## src/rtl/mdio_responder.sv

```systemverilog
`timescale 1ns/1ps
// MDIO management-frame responder: decodes station frames clocked by an asynchronous
// MDC, issues one-clk register strobes and drives read data back onto the MDIO line.
module mdio_responder #(
    parameter logic [4:0] PHY_ADDR = 5'd0,
    parameter int         PRE_MIN  = 32,
    parameter int         TIMEOUT  = 4096
) (
    input  logic        clk,
    input  logic        rst_n,
    input  logic        mdc,
    input  logic        mdio_in,
    output logic        mdio_out,
    output logic        mdio_en,
    output logic [4:0]  reg_addr,
    output logic        reg_rd,
    input  logic [15:0] reg_rdata,
    output logic [15:0] reg_wdata,
    output logic        reg_we,
    output logic        frame_err
);

    localparam int PW = $clog2(PRE_MIN + 1);
    localparam int TW = $clog2(TIMEOUT + 1);
    localparam logic [PW-1:0] PRE_MAX = PW'(PRE_MIN);
    localparam logic [TW-1:0] TO_MAX  = TW'(TIMEOUT);
    localparam logic [TW-1:0] TO_HIT  = TW'(TIMEOUT - 1);

    typedef enum logic [3:0] {
        S_HUNT, S_ST, S_OP, S_PHYAD, S_REGAD, S_TA, S_WDATA, S_RDATA, S_SKIP
    } state_t;

    logic [1:0]    mdc_sync_r, mdio_sync_r;
    logic          mdc_prev_r;
    logic          rise_s, fall_s, bit_s, timeout_s;
    logic [TW-1:0] to_cnt_r;
    state_t        state_r, state_nx;
    logic [PW-1:0] ones_r, ones_nx;
    logic [4:0]    bit_cnt_r, bit_cnt_nx;
    logic [4:0]    fld_r, fld_nx;
    logic          is_read_r, is_read_nx;
    logic [4:0]    addr_nx;
    logic [15:0]   wdata_nx;
    logic          err_s, rd_go_s, we_go_s;
    logic [1:0]    rd_pipe_r;
    logic [15:0]   tx_r, tx_nx;
    logic          mdio_out_nx, mdio_en_nx;

    assign rise_s    = mdc_sync_r[1] & ~mdc_prev_r;
    assign fall_s    = ~mdc_sync_r[1] & mdc_prev_r;
    assign bit_s     = mdio_sync_r[1];
    assign timeout_s = ~(rise_s | fall_s) & (to_cnt_r == TO_HIT);

    // Two-flop synchronizers for MDC/MDIO plus MDC edge history
    always_ff @(posedge clk) begin
        if (!rst_n) begin
            mdc_sync_r  <= 2'b00;
            mdio_sync_r <= 2'b00;
            mdc_prev_r  <= 1'b0;
        end else begin
            mdc_sync_r  <= {mdc_sync_r[0], mdc};
            mdio_sync_r <= {mdio_sync_r[0], mdio_in};
            mdc_prev_r  <= mdc_sync_r[1];
        end
    end

    // Idle-MDC watchdog, saturating so a stalled bus yields a single timeout event
    always_ff @(posedge clk) begin
        if (!rst_n) begin
            to_cnt_r <= {TW{1'b0}};
        end else if (rise_s | fall_s) begin
            to_cnt_r <= {TW{1'b0}};
        end else if (to_cnt_r != TO_MAX) begin
            to_cnt_r <= to_cnt_r + TW'(1);
        end else begin
            to_cnt_r <= to_cnt_r;
        end
    end

    // Frame state register and receive datapath
    always_ff @(posedge clk) begin
        if (!rst_n) begin
            state_r   <= S_HUNT;
            ones_r    <= {PW{1'b0}};
            bit_cnt_r <= 5'd0;
            fld_r     <= 5'd0;
            is_read_r <= 1'b0;
            reg_addr  <= 5'd0;
            reg_wdata <= 16'd0;
        end else begin
            state_r   <= state_nx;
            ones_r    <= ones_nx;
            bit_cnt_r <= bit_cnt_nx;
            fld_r     <= fld_nx;
            is_read_r <= is_read_nx;
            reg_addr  <= addr_nx;
            reg_wdata <= wdata_nx;
        end
    end

    // Next-state decode: bits are consumed on MDC rises, read turnaround/data advance on falls
    always_comb begin
        state_nx   = state_r;
        ones_nx    = ones_r;
        bit_cnt_nx = bit_cnt_r;
        fld_nx     = fld_r;
        is_read_nx = is_read_r;
        addr_nx    = reg_addr;
        wdata_nx   = reg_wdata;
        err_s      = 1'b0;
        rd_go_s    = 1'b0;
        we_go_s    = 1'b0;
        if (timeout_s) begin
            ones_nx  = {PW{1'b0}};
            state_nx = S_HUNT;
            err_s    = (state_r != S_HUNT);
        end else if (rise_s) begin
            case (state_r)
                S_HUNT: begin
                    if (bit_s) begin
                        ones_nx = (ones_r == PRE_MAX) ? ones_r : ones_r + PW'(1);
                    end else if (ones_r == PRE_MAX) begin
                        state_nx = S_ST;
                        ones_nx  = {PW{1'b0}};
                    end else begin
                        ones_nx = {PW{1'b0}};
                    end
                end
                S_ST: begin
                    if (bit_s) begin
                        state_nx   = S_OP;
                        bit_cnt_nx = 5'd0;
                    end else begin
                        state_nx = S_HUNT;
                        err_s    = 1'b1;
                    end
                end
                S_OP: begin
                    fld_nx = {fld_r[3:0], bit_s};
                    if (bit_cnt_r == 5'd0) begin
                        bit_cnt_nx = 5'd1;
                    end else begin
                        bit_cnt_nx = 5'd0;
                        case ({fld_r[0], bit_s})
                            2'b10: begin state_nx = S_PHYAD; is_read_nx = 1'b1; end
                            2'b01: begin state_nx = S_PHYAD; is_read_nx = 1'b0; end
                            default: begin
                                state_nx   = S_SKIP;
                                bit_cnt_nx = 5'd17;
                                err_s      = 1'b1;
                            end
                        endcase
                    end
                end
                S_PHYAD: begin
                    fld_nx     = {fld_r[3:0], bit_s};
                    bit_cnt_nx = (bit_cnt_r == 5'd4) ? 5'd0 : bit_cnt_r + 5'd1;
                    state_nx   = (bit_cnt_r == 5'd4) ? S_REGAD : S_PHYAD;
                end
                S_REGAD: begin
                    addr_nx = {reg_addr[3:0], bit_s};
                    if (bit_cnt_r != 5'd4) begin
                        bit_cnt_nx = bit_cnt_r + 5'd1;
                    end else if (fld_r == PHY_ADDR) begin
                        state_nx   = S_TA;
                        bit_cnt_nx = 5'd0;
                        rd_go_s    = is_read_r;
                    end else begin
                        state_nx   = S_SKIP;
                        bit_cnt_nx = 5'd17;
                    end
                end
                S_TA: begin
                    if (is_read_r) begin
                        bit_cnt_nx = bit_cnt_r;
                    end else if (bit_cnt_r == 5'd0) begin
                        fld_nx     = {fld_r[3:0], bit_s};
                        bit_cnt_nx = 5'd1;
                    end else if ({fld_r[0], bit_s} == 2'b10) begin
                        state_nx   = S_WDATA;
                        bit_cnt_nx = 5'd0;
                    end else begin
                        state_nx   = S_SKIP;
                        bit_cnt_nx = 5'd15;
                        err_s      = 1'b1;
                    end
                end
                S_WDATA: begin
                    wdata_nx   = {reg_wdata[14:0], bit_s};
                    bit_cnt_nx = bit_cnt_r + 5'd1;
                    state_nx   = (bit_cnt_r == 5'd15) ? S_HUNT : S_WDATA;
                    we_go_s    = (bit_cnt_r == 5'd15);
                end
                S_SKIP: begin
                    if (bit_cnt_r == 5'd0) begin
                        state_nx = S_HUNT;
                        ones_nx  = {PW{1'b0}};
                    end else begin
                        bit_cnt_nx = bit_cnt_r - 5'd1;
                    end
                end
                S_RDATA: state_nx = S_RDATA;
                default: state_nx = S_HUNT;
            endcase
        end else if (fall_s) begin
            case (state_r)
                S_TA: begin
                    if (!is_read_r) begin
                        bit_cnt_nx = bit_cnt_r;
                    end else if (bit_cnt_r == 5'd0) begin
                        bit_cnt_nx = 5'd1;
                    end else begin
                        state_nx   = S_RDATA;
                        bit_cnt_nx = 5'd0;
                    end
                end
                S_RDATA: begin
                    if (bit_cnt_r == 5'd16) begin
                        state_nx = S_HUNT;
                    end else begin
                        bit_cnt_nx = bit_cnt_r + 5'd1;
                    end
                end
                default: state_nx = state_r;
            endcase
        end else begin
            state_nx = state_r;
        end
    end

    // Output next values: line drive only in read TA/RDATA, updated after detected falls
    always_comb begin
        mdio_out_nx = mdio_out;
        mdio_en_nx  = mdio_en;
        if (rd_pipe_r[1]) begin
            tx_nx = reg_rdata;
        end else if (fall_s && (state_r == S_RDATA) && (bit_cnt_r != 5'd16)) begin
            tx_nx = {tx_r[14:0], 1'b0};
        end else begin
            tx_nx = tx_r;
        end
        if (timeout_s) begin
            mdio_out_nx = 1'b0;
            mdio_en_nx  = 1'b0;
        end else if (fall_s) begin
            case (state_r)
                S_TA: begin
                    mdio_out_nx = 1'b0;
                    mdio_en_nx  = is_read_r && (bit_cnt_r == 5'd1);
                end
                S_RDATA: begin
                    mdio_out_nx = (bit_cnt_r == 5'd16) ? 1'b0 : tx_r[15];
                    mdio_en_nx  = (bit_cnt_r != 5'd16);
                end
                default: begin
                    mdio_out_nx = 1'b0;
                    mdio_en_nx  = 1'b0;
                end
            endcase
        end else begin
            mdio_en_nx = mdio_en;
        end
    end

    // Registered outputs, strobes and read-data transmit shifter
    always_ff @(posedge clk) begin
        if (!rst_n) begin
            mdio_out  <= 1'b0;
            mdio_en   <= 1'b0;
            reg_rd    <= 1'b0;
            reg_we    <= 1'b0;
            frame_err <= 1'b0;
            rd_pipe_r <= 2'b00;
            tx_r      <= 16'd0;
        end else begin
            mdio_out  <= mdio_out_nx;
            mdio_en   <= mdio_en_nx;
            reg_rd    <= rd_go_s;
            reg_we    <= we_go_s;
            frame_err <= err_s;
            rd_pipe_r <= {rd_pipe_r[0], reg_rd};
            tx_r      <= tx_nx;
        end
    end

endmodule

```

## config.mk

```make
export PLATFORM = ihp-sg13g2
export DESIGN_NAME = mdio_responder
export DESIGN_NICKNAME = d
export VERILOG_FILES = /design/src/rtl/mdio_responder.sv
export SDC_FILE = /design/constraint.sdc
export NUM_CORES = 1
export LEC_CHECK = 0
export ABC_CLOCK_PERIOD_IN_PS = 4900
export BUFFER_PORTS_ARGS = -buffer_cell sg13g2_buf_2
export CORE_MARGIN = 20
export CORE_UTILIZATION = 56
export DETAILED_ROUTE_END_ITERATION = 10
export PLACE_DENSITY_LB_ADDON = 0.3
export SETUP_SLACK_MARGIN = 0.15
export SYNTH_ARGS = -nofsm -noshare
export SYNTH_HDL_FRONTEND = slang
export SYNTH_SLANG_ARGS = --single-unit
```

## constraint.sdc

```tcl
create_clock -name clk -period 4.9 [get_ports clk]
set_clock_uncertainty 0.2 [all_clocks]
set_input_delay 0.98 -clock clk [delete_from_list [all_inputs] [get_ports clk]]
set_output_delay 0.98 -clock clk [all_outputs]
set_load 0.1 [all_outputs]
```

==> impl_results.md, run 1 <==
* Status: complete, but fails checks
* Failing checks: max-fanout violations
* Routability cong. at roughly 0.5
* DP Area at 9410 sq um
* DRC viols at 0
* Metal3 Use GR at 0.112
* Finished Cell Area at 9870 sq um
* Synth Register Bits at 83
* Initial antenna violation count at 0
* CTS Buf Count at 17
* Synth warn at 1
* Max-cap violations at 0
* Die X at 164 um
* Post-synth top area share at 0.469
* Part of the power in registers at 0.657
* Clock latency on the worst-skew pair at 0.34 ns
* Post-synthesis mux area share at 0.0418
* Routed length per placed instance at around 22 um
* Final Max Tran Viols at 0
* Metal2 Usage GRT at 0.215
* First-pass GRT wire length at 25.2 mm
* Setup bufs post-CTS at 0
* Power Dens Cells at 143 nW/um^2
* GR Util All Layers at 0.0797
* F_max at 488 MHz
* Area of the die at 27000 sq um
* Critical path arrival at 2.06 ns
* Clock slew at reported path FFs at 0.04 ns
* HP Class: reg -> reg
* CP max stage delay at 0.29 ns
* IR drop worst, VDD at roughly 1.9 mV
* Max-fanout violation count at 1
* WP data required at 4.92 ns
* Simple-Gate Fraction of Synth Area at 0.284
* XOR/XNOR Fraction of Synth Area at 0.0218
* Mapped Avg Cell Area at 15.5 sq um
* Setup Total Neg Slack at 0 ns
* Cells taking the most area after synthesis: dfrbpq_1 (47%), nand2_1 (5.4%), a21oi_1 (5.3%)
* Synth cell types at 38
* Num rows at 32
* Crit path launch type: register
* P_sw at ~220 uW
* DP Wirelength at 11.9 mm
* CTS tree: done
* GR Util Metal4 at 0.00443
* Leak at 0.363 uW
* # hold bufs at CTS at 0
* Largest net degree at the start of global routing at 17
* Largest family of logic cells by synthesized area: simple AND/OR/NAND/NOR gates
* Antenna viol nets, final at 0
* Final Hold Vio Count at 0
* Number of iterations in the first detailed-routing pass at 4
* Slew @ Worst Pin at 0.457 ns
* CP max stage cell: nand3b_1
* Most frequent cells after synthesis: dfrbpq_1 (83), nand2_1 (64), a21oi_1 (51), nor2_1 (47), o21ai_1 (40)
* Root Driver: buf_4
* # IOs at 46
* Register area share after synthesis at 0.469
* Area of the mapped netlist at about 8700 sq um
* Final wirelength at 15.6 mm
* CTS sink count at 83
* Hold path depth at 1
* Vias in the first global route at 4091
* Final Setup Violations at 0
* Unrepaired setup endpoints after global routing: false
* Share of post-route cells with drive strength above 1 at 0.110
* Synthesis-to-finish area growth at 13.8%
* Core Region at 15000 sq um
* Die Span Y at 164 um
* Number of DRC violations after detailed-routing iteration 0 at 280
* Fin crit period at ~2.0 ns
* Critical Path End Type: register
* Initial core utilization at 0.579
* Total grt overflow at 0
* Switching part of the total at 0.155
* Filler Cell Count at roughly 760
* Compound-gate portion of the synthesized area at 0.113
* Nets at 709
* CTS resizes at 0
* CTS HTree Levels at 4
* Worst Path Max Fanout at 7
* Deepest clock path buffer count at 2
* Top FF cell, synth: dfrbpq_1
* Most common cell on crit path: buf_1
* Critical path class: reg -> reg
* ANT cells at 0
* Gr busiest metal: Metal2
* Vias per cell at between 6 and 7
* Worst r2r path cells at 8
* Count leader, synth: dfrbpq_1
* Cell Int Power at 1190 uW
* Relative slew slack at 0.818
* CP cell instances: buf_1 -> nand3b_1 -> o21ai_1 -> nand3_1 -> a221oi_1 -> buf_1 -> and4_1 -> a21oi_1
* Area leader, netlist: dfrbpq_1
* Via count at about 4.2k
* Logic pwr share at 0.032
* Cells after Synth at 559
* Clock power share at 0.312
* Final period util at 0.418
* Port bufs at between 40 and 50
* Tapcell count at 0
[flip-flops by register name (all words and copies together), names as in the netlist, 2 cells and up]
signal       flops
reg_wdata       16
tx_r            16
to_cnt_r        13
ones_r           6
bit_cnt_r        5
fld_r            5
reg_addr         5
state_r          4
mdc_sync_r       2
mdio_sync_r      2
rd_pipe_r        2
[layout by cell type (no fill, tap or decap), drive strengths merged, types with 5 or more instances in the layout]
| cell type | Yosys | final |
|---|---|---|
| nand2b | 36 | 36 |
| nor4 | 14 | 14 |
| or3 | 6 | 6 |
| a21oi | 54 | 54 |
| o21ai | 40 | 40 |
| inv | 16 | 29 |
| buf | 50 | 96 |
| nand3 | 22 | 22 |
| nand4 | 20 | 20 |
| nor3 | 18 | 18 |
| nand2 | 66 | 66 |
| mux2 | 20 | 20 |
| and2 | 15 | 15 |
| xor2 | 8 | 8 |
| nor2 | 50 | 50 |
| nor2b | 11 | 11 |
| xnor2 | 5 | 5 |
| dfrbpq | 83 | 83 |
| tiehi | 1 | 83 |
[path summary, 6_finish.rpt]
check | startpoint | to | slack (ns)
max | state_r[0] | bit_cnt_r[2] | 2.85
min | mdio_sync_r[0] | mdio_sync_r[1] | 0.06
max reg2reg | state_r[0] | bit_cnt_r[2] | 2.85
min reg2reg | mdio_sync_r[0] | mdio_sync_r[1] | 0.06
[cell type report]
cell class / count / area [sq um] / area share
Sequential cell: 83 / 4070 / 0.412
Multi-Input combinational cell: 409 / 4000 / 0.405
Timing Repair Buffer: 79 / 655 / 0.0663
Tie cell: 83 / 602 / 0.0610
Clock buffer: 17 / 392 / 0.0397
Inverter: 16 / 88.9 / 0.00901
Clock inverter: 13 / 70.8 / 0.00717
[power by group through the flow]
stage	logic [uW]	registers (uW)	clock network, uW
5_1_grt	49.5	924	472
4_1_cts	42.9	924	446
6_report	44.5	925	439
2_1_floorplan	33.4	933	0
3_3_place_gp	41.5	935	0
3_5_place_dp	42.6	935	0
[critical path: cells and delay by family, from the launching register on]
family	cells	cell delay (ns)
compound gates	3	0.50
buf+inv	2	0.40
flops	1	0.22
simple gates	3	0.60
[metal layers]
layer	routed length [um]	vias up
Metal1	-	2162
Metal2	8570	1886
Metal3	6200	154
Metal4	846	6
Metal5	12	-
[stage by stage]
step	utilization	setup slack, ns	hold WS (ns)	cells	total power (uW)
after floorplan	-	3.21	0.0490	641	967
after global placement	0.628	2.75	0.0500	670	976
after detailed placement	0.628	2.71	0.0546	670	977
after CTS	0.659	2.91	0.0693	700	1410
after global routing	0.659	2.77	0.0848	700	1450
final	0.659	2.85	0.0650	700	1410
[logic make-up after synthesis]
| logic type | after synthesis |
|---|---|
| muxes | 20 |
| and+or+nand+nor | 273 |
| xor gates and xnor gates | 13 |
| other | 1 |
| DFF | 83 |
| buffers and inverters | 66 |
| AOI/OAI and AO/OA | 103 |
Note: power is estimated with default switching activity, not from simulation.
==> run 2: changes to the inputs <==
Settings changed: ABC_CLOCK_PERIOD_IN_PS 4900 to 1700, CORE_UTILIZATION 56 to 54.
Clock period 4.9 ns to 1.7 ns, I/O delays scaled along.
==> impl_results.md, run 2 (synthesis gave the netlist of run 1 again) <==
* CTS tree: done
* Number of iterations in the first detailed-routing pass at 4 (unchanged)
* Worst r2r path cells at 9 (+1)
* Top flop regs: reg_wdata (16), tx_r (16), to_cnt_r (13)
* RR Startpoint: state_r[0]
* Critical path class: reg -> reg
* # IOs at 46 (unchanged)
* Hold path depth at 4 (+3)
* Finished Cell Area at 10500 sq um (+6.6%)
* Critical path arrival at 1.60 ns (-0.46 ns)
* Crit path launch type: register
* WL Metal3 at 6.46 mm (+4.3%)
* GR Util All Layers at 0.0814 (+0.00180)
* Status: complete, but fails checks
* DRC viols at 0 (unchanged)
* Hold Path Origin: reg_rdata[9]
* Max-fanout violation count at 1 (unchanged)
* Most common cell after layout, fill and taps aside: tiehi
* Routability cong. at 0.514 (+3.6%)
* Tapcell count at 0 (unchanged)
* DP Area at 9640 sq um (+2.4%)
* Slew @ Worst Pin at 0.291 ns (-0.165 ns)
* WP data required at 1.68 ns (-3.24 ns)
* Die Span Y at 167 um (+1.4%)
* Final wirelength at 17.4 mm (+11%)
* Fin crit period at 1.61 ns (-0.436 ns)
* Relative slew slack at 0.884 (+0.0659)
* Antenna viol nets, final at 0 (unchanged)
* CTS Buf Count at 17 (unchanged)
* Worst Hold Margin at 0.0394 ns (-0.0256 ns)
* Number of DRC violations after detailed-routing iteration 0 at 291 (+3.9%)
* CTS HTree Levels at 4 (unchanged)
* Final period util at 0.949 (+0.530)
* Port bufs at 45 (unchanged)
* Crit. Startpoint: state_r[0]
* Metal4 Wirelength at 1.28 mm (+51%)
* Vias per cell at 5.90 (-1.8%)
* Nets at 772 (+8.9%)
* Area of the die at 27800 sq um (+2.8%)
* Unrepaired setup endpoints after global routing: true
* Root Driver: buf_4
* Failing checks: max-fanout violations
* Vias in the first global route at 4264 (+4.2%)
* Max-cap violations at 0 (unchanged)
* Core Region at 15300 sq um (+1.9%)
* Num rows at 32 (unchanged)
* DP Wirelength at 12.8 mm (+7.2%)
* Routed length per placed instance at 22.8 um (+2.0%)
* F_max at 620 MHz (+27%)
* Total grt overflow at 0 (unchanged)
* Final Hold Vio Count at 0 (unchanged)
* Final Setup Violations at 0 (unchanged)
* HP Class: in -> reg
* Power Dens Cells at 388 nW/um^2 (+170%)
* First-pass GRT wire length at 26.8 mm (+6.2%)
* Leak at 0.350 uW (-3.7%)
* Final Max Tran Viols at 0 (unchanged)
* ANT cells at 0 (unchanged)
* Die X at 167 um (+1.4%)
* Deepest clock path buffer count at 2 (unchanged)
* IR drop worst, VDD at 9.65 mV (+410%)
* Initial antenna violation count at 0 (unchanged)
* Share of post-route cells with drive strength above 1 at 0.159 (+0.0486)
* CTS sink count at 83 (unchanged)
* Via count at 4503 (+7.0%)
* Worst Path Max Fanout at 6 (-1)
* Initial core utilization at 0.568 (-0.0110)
* Clock latency on the worst-skew pair at 0.33 ns (about the same)
* Synthesis-to-finish area growth at 21.3%
* Largest net degree at the start of global routing at 17 (unchanged)
* Clock slew at reported path FFs at 0.04 ns (about the same)
* Most frequent cells in the layout: tiehi (83), dfrbpq_1 (71), buf_1 (71)
* Metal2 Wirelength at 9.61 mm (+12%)
* Filler Cell Count at 746 (-2.2%)
* Critical Path End Type: register
run 2: changes by cell type in the layout (fill, tap and decap cells not counted), moves of 3 or more:
cell / before / now
nand2_1: 64 / 61
nand2_2: 2 / 5
buf_4: 1 / 5
dfrbpq_2: 0 / 12
buf_1: 34 / 71
dlygate4sd3_1: 0 / 4
dfrbpq_1: 83 / 71
buf_2: 45 / 62
run 2: stage by stage:
stage	setup slack (ns)	util	instances	TNS [ns]	total power [uW]
floorplan	0.173	-	641	0	2790
global placement	0.0708	0.631	700	0	2820
detailed placement	-0.000647	0.631	700	-0.000647	2830
CTS	0.141	0.674	745	0	4090
global route	0.0366	0.689	763	0	4190
finish	0.0875	0.689	763	0	4080
run 2: area by class of cell:
cell class,count,area [sq um],area share
tie cells,83,602,0.0573
flip-flops and latches,83,4090,0.389
repair buffers,142,1220,0.116
clock buffers,17,392,0.0372
inverters,16,88.9,0.00845
multi-input cells,409,4060,0.385
clock inverters,13,70.8,0.00673
run 2: per-layer routing:
layer	global-route usage	vias to the layer above	share of wire
Metal5	0	-	0.0012
Metal2	0.228	1999	0.55
Metal3	0.110	213	0.37
Metal4	0.00306	4	0.073
Metal1	-	2287	-
run 2: final timing paths:
path,endpoint,slack (ns)
max,state_r[0],0.09
max reg2reg,state_r[0],0.09
min reg2reg,mdio_sync_r[1],0.07
min,tx_r[9],0.04
run 2: report_power, final:
group | switching (uW) | total (uW) | internal [uW]
clock network | 526 | 1260 | 732
registers | 9.64 | 2670 | 2660
logic | 97.0 | 158 | 60.5
total | 632 | 4080 | 3450
run 2: worst max-delay path, stage by stage, from the launching register on:
cell and delay, ns:
dfrbpq_2 0.22, buf_1 0.15, nor3_2 0.13, buf_1 0.13, nand4_1 0.16, nand4_1 0.10
buf_4 0.12, buf_1 0.08, nand3_1 0.09, o21ai_1 0.08
run 2: what timing repair did:
action,CTS,global route
setup buffers,11,18
endpoints found under the hold margin,4,0
resized for setup,13,26
pin swaps,8,19
hold buffers,4,0
endpoints found under the setup margin,34,49
==> run 3: changes to the inputs <==
Settings changed: ABC_CLOCK_PERIOD_IN_PS 1700 to 2000, CORE_UTILIZATION 54 to 56.
Clock period 1.7 ns to 2 ns, I/O delays scaled along.
==> impl_results.md, run 3 (synthesis gave the netlist of run 1 again) <==
* Status: complete, but fails checks
* Failing checks: max-fanout violations
* Final period util at 0.893 (-0.0551)
* CTS sink count at 83 (unchanged)
* Via count at 4235 (-6.0%)
* Vias per cell at 5.93 (+0.50%)
* Routability cong. at 0.468 (-9.0%)
* IR drop worst, VDD at 7.09 mV (-27%)
* Worst slack at placement at 0.190 ns (+0.190 ns)
* Initial antenna violation count at 0 (unchanged)
* Share of post-route cells with drive strength above 1 at 0.116 (-0.0423)
* Fin crit period at 1.79 ns (+0.174 ns)
* Initial core utilization at 0.579 (+0.0110)
* Worst r2r path cells at 7 (-2)
* Final Util at 0.668 (-0.0209)
* Most frequent cells in the layout: dfrbpq_1 (83), tiehi (83), nand2_1 (64)
* CTS Buf Count at 17 (unchanged)
* Die Span Y at 164 um (-1.4%)
* Root Driver: buf_4
* Unrepaired setup endpoints after global routing: false
* Final Max Tran Viols at 0 (unchanged)
* Non-Filler Instances at 714 (-6.4%)
* Leak at 0.354 uW (+1.3%)
* DRC viols at 0 (unchanged)
* Critical path class: reg -> reg
* Nets at 723 (-6.3%)
* Core Region at 15000 sq um (-1.9%)
* DP Area at 9470 sq um (-1.7%)
* Filler Cell Count at 747 (+0.13%)
* ANT cells at 0 (unchanged)
* DP Wirelength at 12.0 mm (-5.7%)
* Finished Cell Area at 10000 sq um (-4.9%)
* CTS HTree Levels at 4 (unchanged)
* Final Setup Violations at 0 (unchanged)
* Antenna viol nets, final at 0 (unchanged)
* Tapcell count at 0 (unchanged)
* Largest net degree at the start of global routing at 17 (unchanged)
* Metal2 Usage GRT at 0.225 (-0.00293)
* Die X at 164 um (-1.4%)
* First-pass GRT wire length at 25.7 mm (-4.2%)
* Routed length per placed instance at 22.0 um (-3.6%)
* Slew @ Worst Pin at 0.336 ns (+0.0449 ns)
* Crit path launch type: register
* Clock latency on the worst-skew pair at 0.34 ns (about the same)
* GR Util Metal4 at 0.000341 (-0.00272)
* Number of DRC violations after detailed-routing iteration 0 at 172 (-41%)
* Deepest clock path buffer count at 2 (unchanged)
* Clock slew at reported path FFs at 0.03 ns (about the same)
* CTS tree: done
* Setup Total Neg Slack at 0 ns (unchanged)
* Final Hold Vio Count at 0 (unchanged)
* Worst setup margin at 0.213 ns (+0.126 ns)
* # IOs at 46 (unchanged)
* GR Util All Layers at 0.0819 (+0.000471)
* Num rows at 32 (unchanged)
* Max-fanout violation count at 1 (unchanged)
* Relative slew slack at 0.866 (-0.0179)
* F_max at 560 MHz (-9.8%)
* Critical Path End Type: register
* Area of the die at 27000 sq um (-2.7%)
* Vias in the first global route at 4172 (-2.2%)
* WP data required at 2.01 ns (+0.33 ns)
* Final wirelength at 15.7 mm (-9.8%)
* Top flop regs: reg_wdata (16), tx_r (16), to_cnt_r (13)
* HP Class: in -> reg
* Hold path depth at 3 (-1)
* Critical path arrival at 1.80 ns (+0.20 ns)
* Port bufs at 45 (unchanged)
* Max-cap violations at 0 (unchanged)
* Worst Path Max Fanout at 8 (+2)
* Number of iterations in the first detailed-routing pass at 4 (unchanged)
* Gr busiest metal: Metal2
* Metal3 Use GR at 0.116 (+0.00611)
* Power Dens Cells at 346 nW/um^2 (-11%)
* Total grt overflow at 0 (unchanged)
* Synthesis-to-finish area growth at 15.4%
* Placed cell count at 678 (-3.1%)
run 3: worst max-delay path, cell delays in order (launching register included):
cell and delay [ns]:
dfrbpq_1 0.27, nand2b_1 0.22, nor3_2 0.12, buf_2 0.11, o21ai_1 0.12, nand4_1 0.32, or2_1 0.20, o21ai_1 0.09
run 3: layout make-up:
class                      count  area, sq um  area share
clock buffer                  17          392      0.0392
timing repair buffer          93          784      0.0783
inverter                      16         88.9     0.00888
clock inverter                13         70.8     0.00707
sequential                    83         4070       0.406
multi-input combinational    409         4000       0.400
tie                           83          602      0.0602
run 3: repair_timing:
action / 4_1_cts / 5_1_grt
resized for setup: 0 / 3
endpoints found under the hold margin: 1 / 1
endpoints found under the setup margin: 0 / 18
setup buffers: 0 / 4
hold buffers: 1 / 1
run 3: per-stage QoR:
stage	total power (uW)	hold slack, ns
floorplan	2370	0.0490
global placement	2400	0.0550
detailed placement	2400	0.0555
CTS	3480	0.0112
global route	3570	0.0239
finish	3460	0.0508
run 3: power by group:
group / total, uW / switching, uW / internal (uW)
Clock: 1080 / 457 / 623
Combinational: 115 / 74.3 / 40.9
Sequential: 2270 / 9.07 / 2260
Total: 3460 / 540 / 2920
run 3: routing by layer:
metal / up-vias / share of wire / routed length [um]
Metal1: 2185 / - / -
Metal2: 1907 / 0.55 / 8640
Metal3: 139 / 0.40 / 6280
Metal4: 4 / 0.048 / 749
Metal5: - / 0.00083 / 13
run 3: path summary, 6_finish.rpt:
path	from	to	slack [ns]
setup / recovery	state_r[3]	state_r[0]	0.21
hold / removal	reg_rdata[10]	tx_r[10]	0.05
setup reg to reg	state_r[3]	state_r[0]	0.21
hold reg to reg	mdio_sync_r[0]	mdio_sync_r[1]	0.07
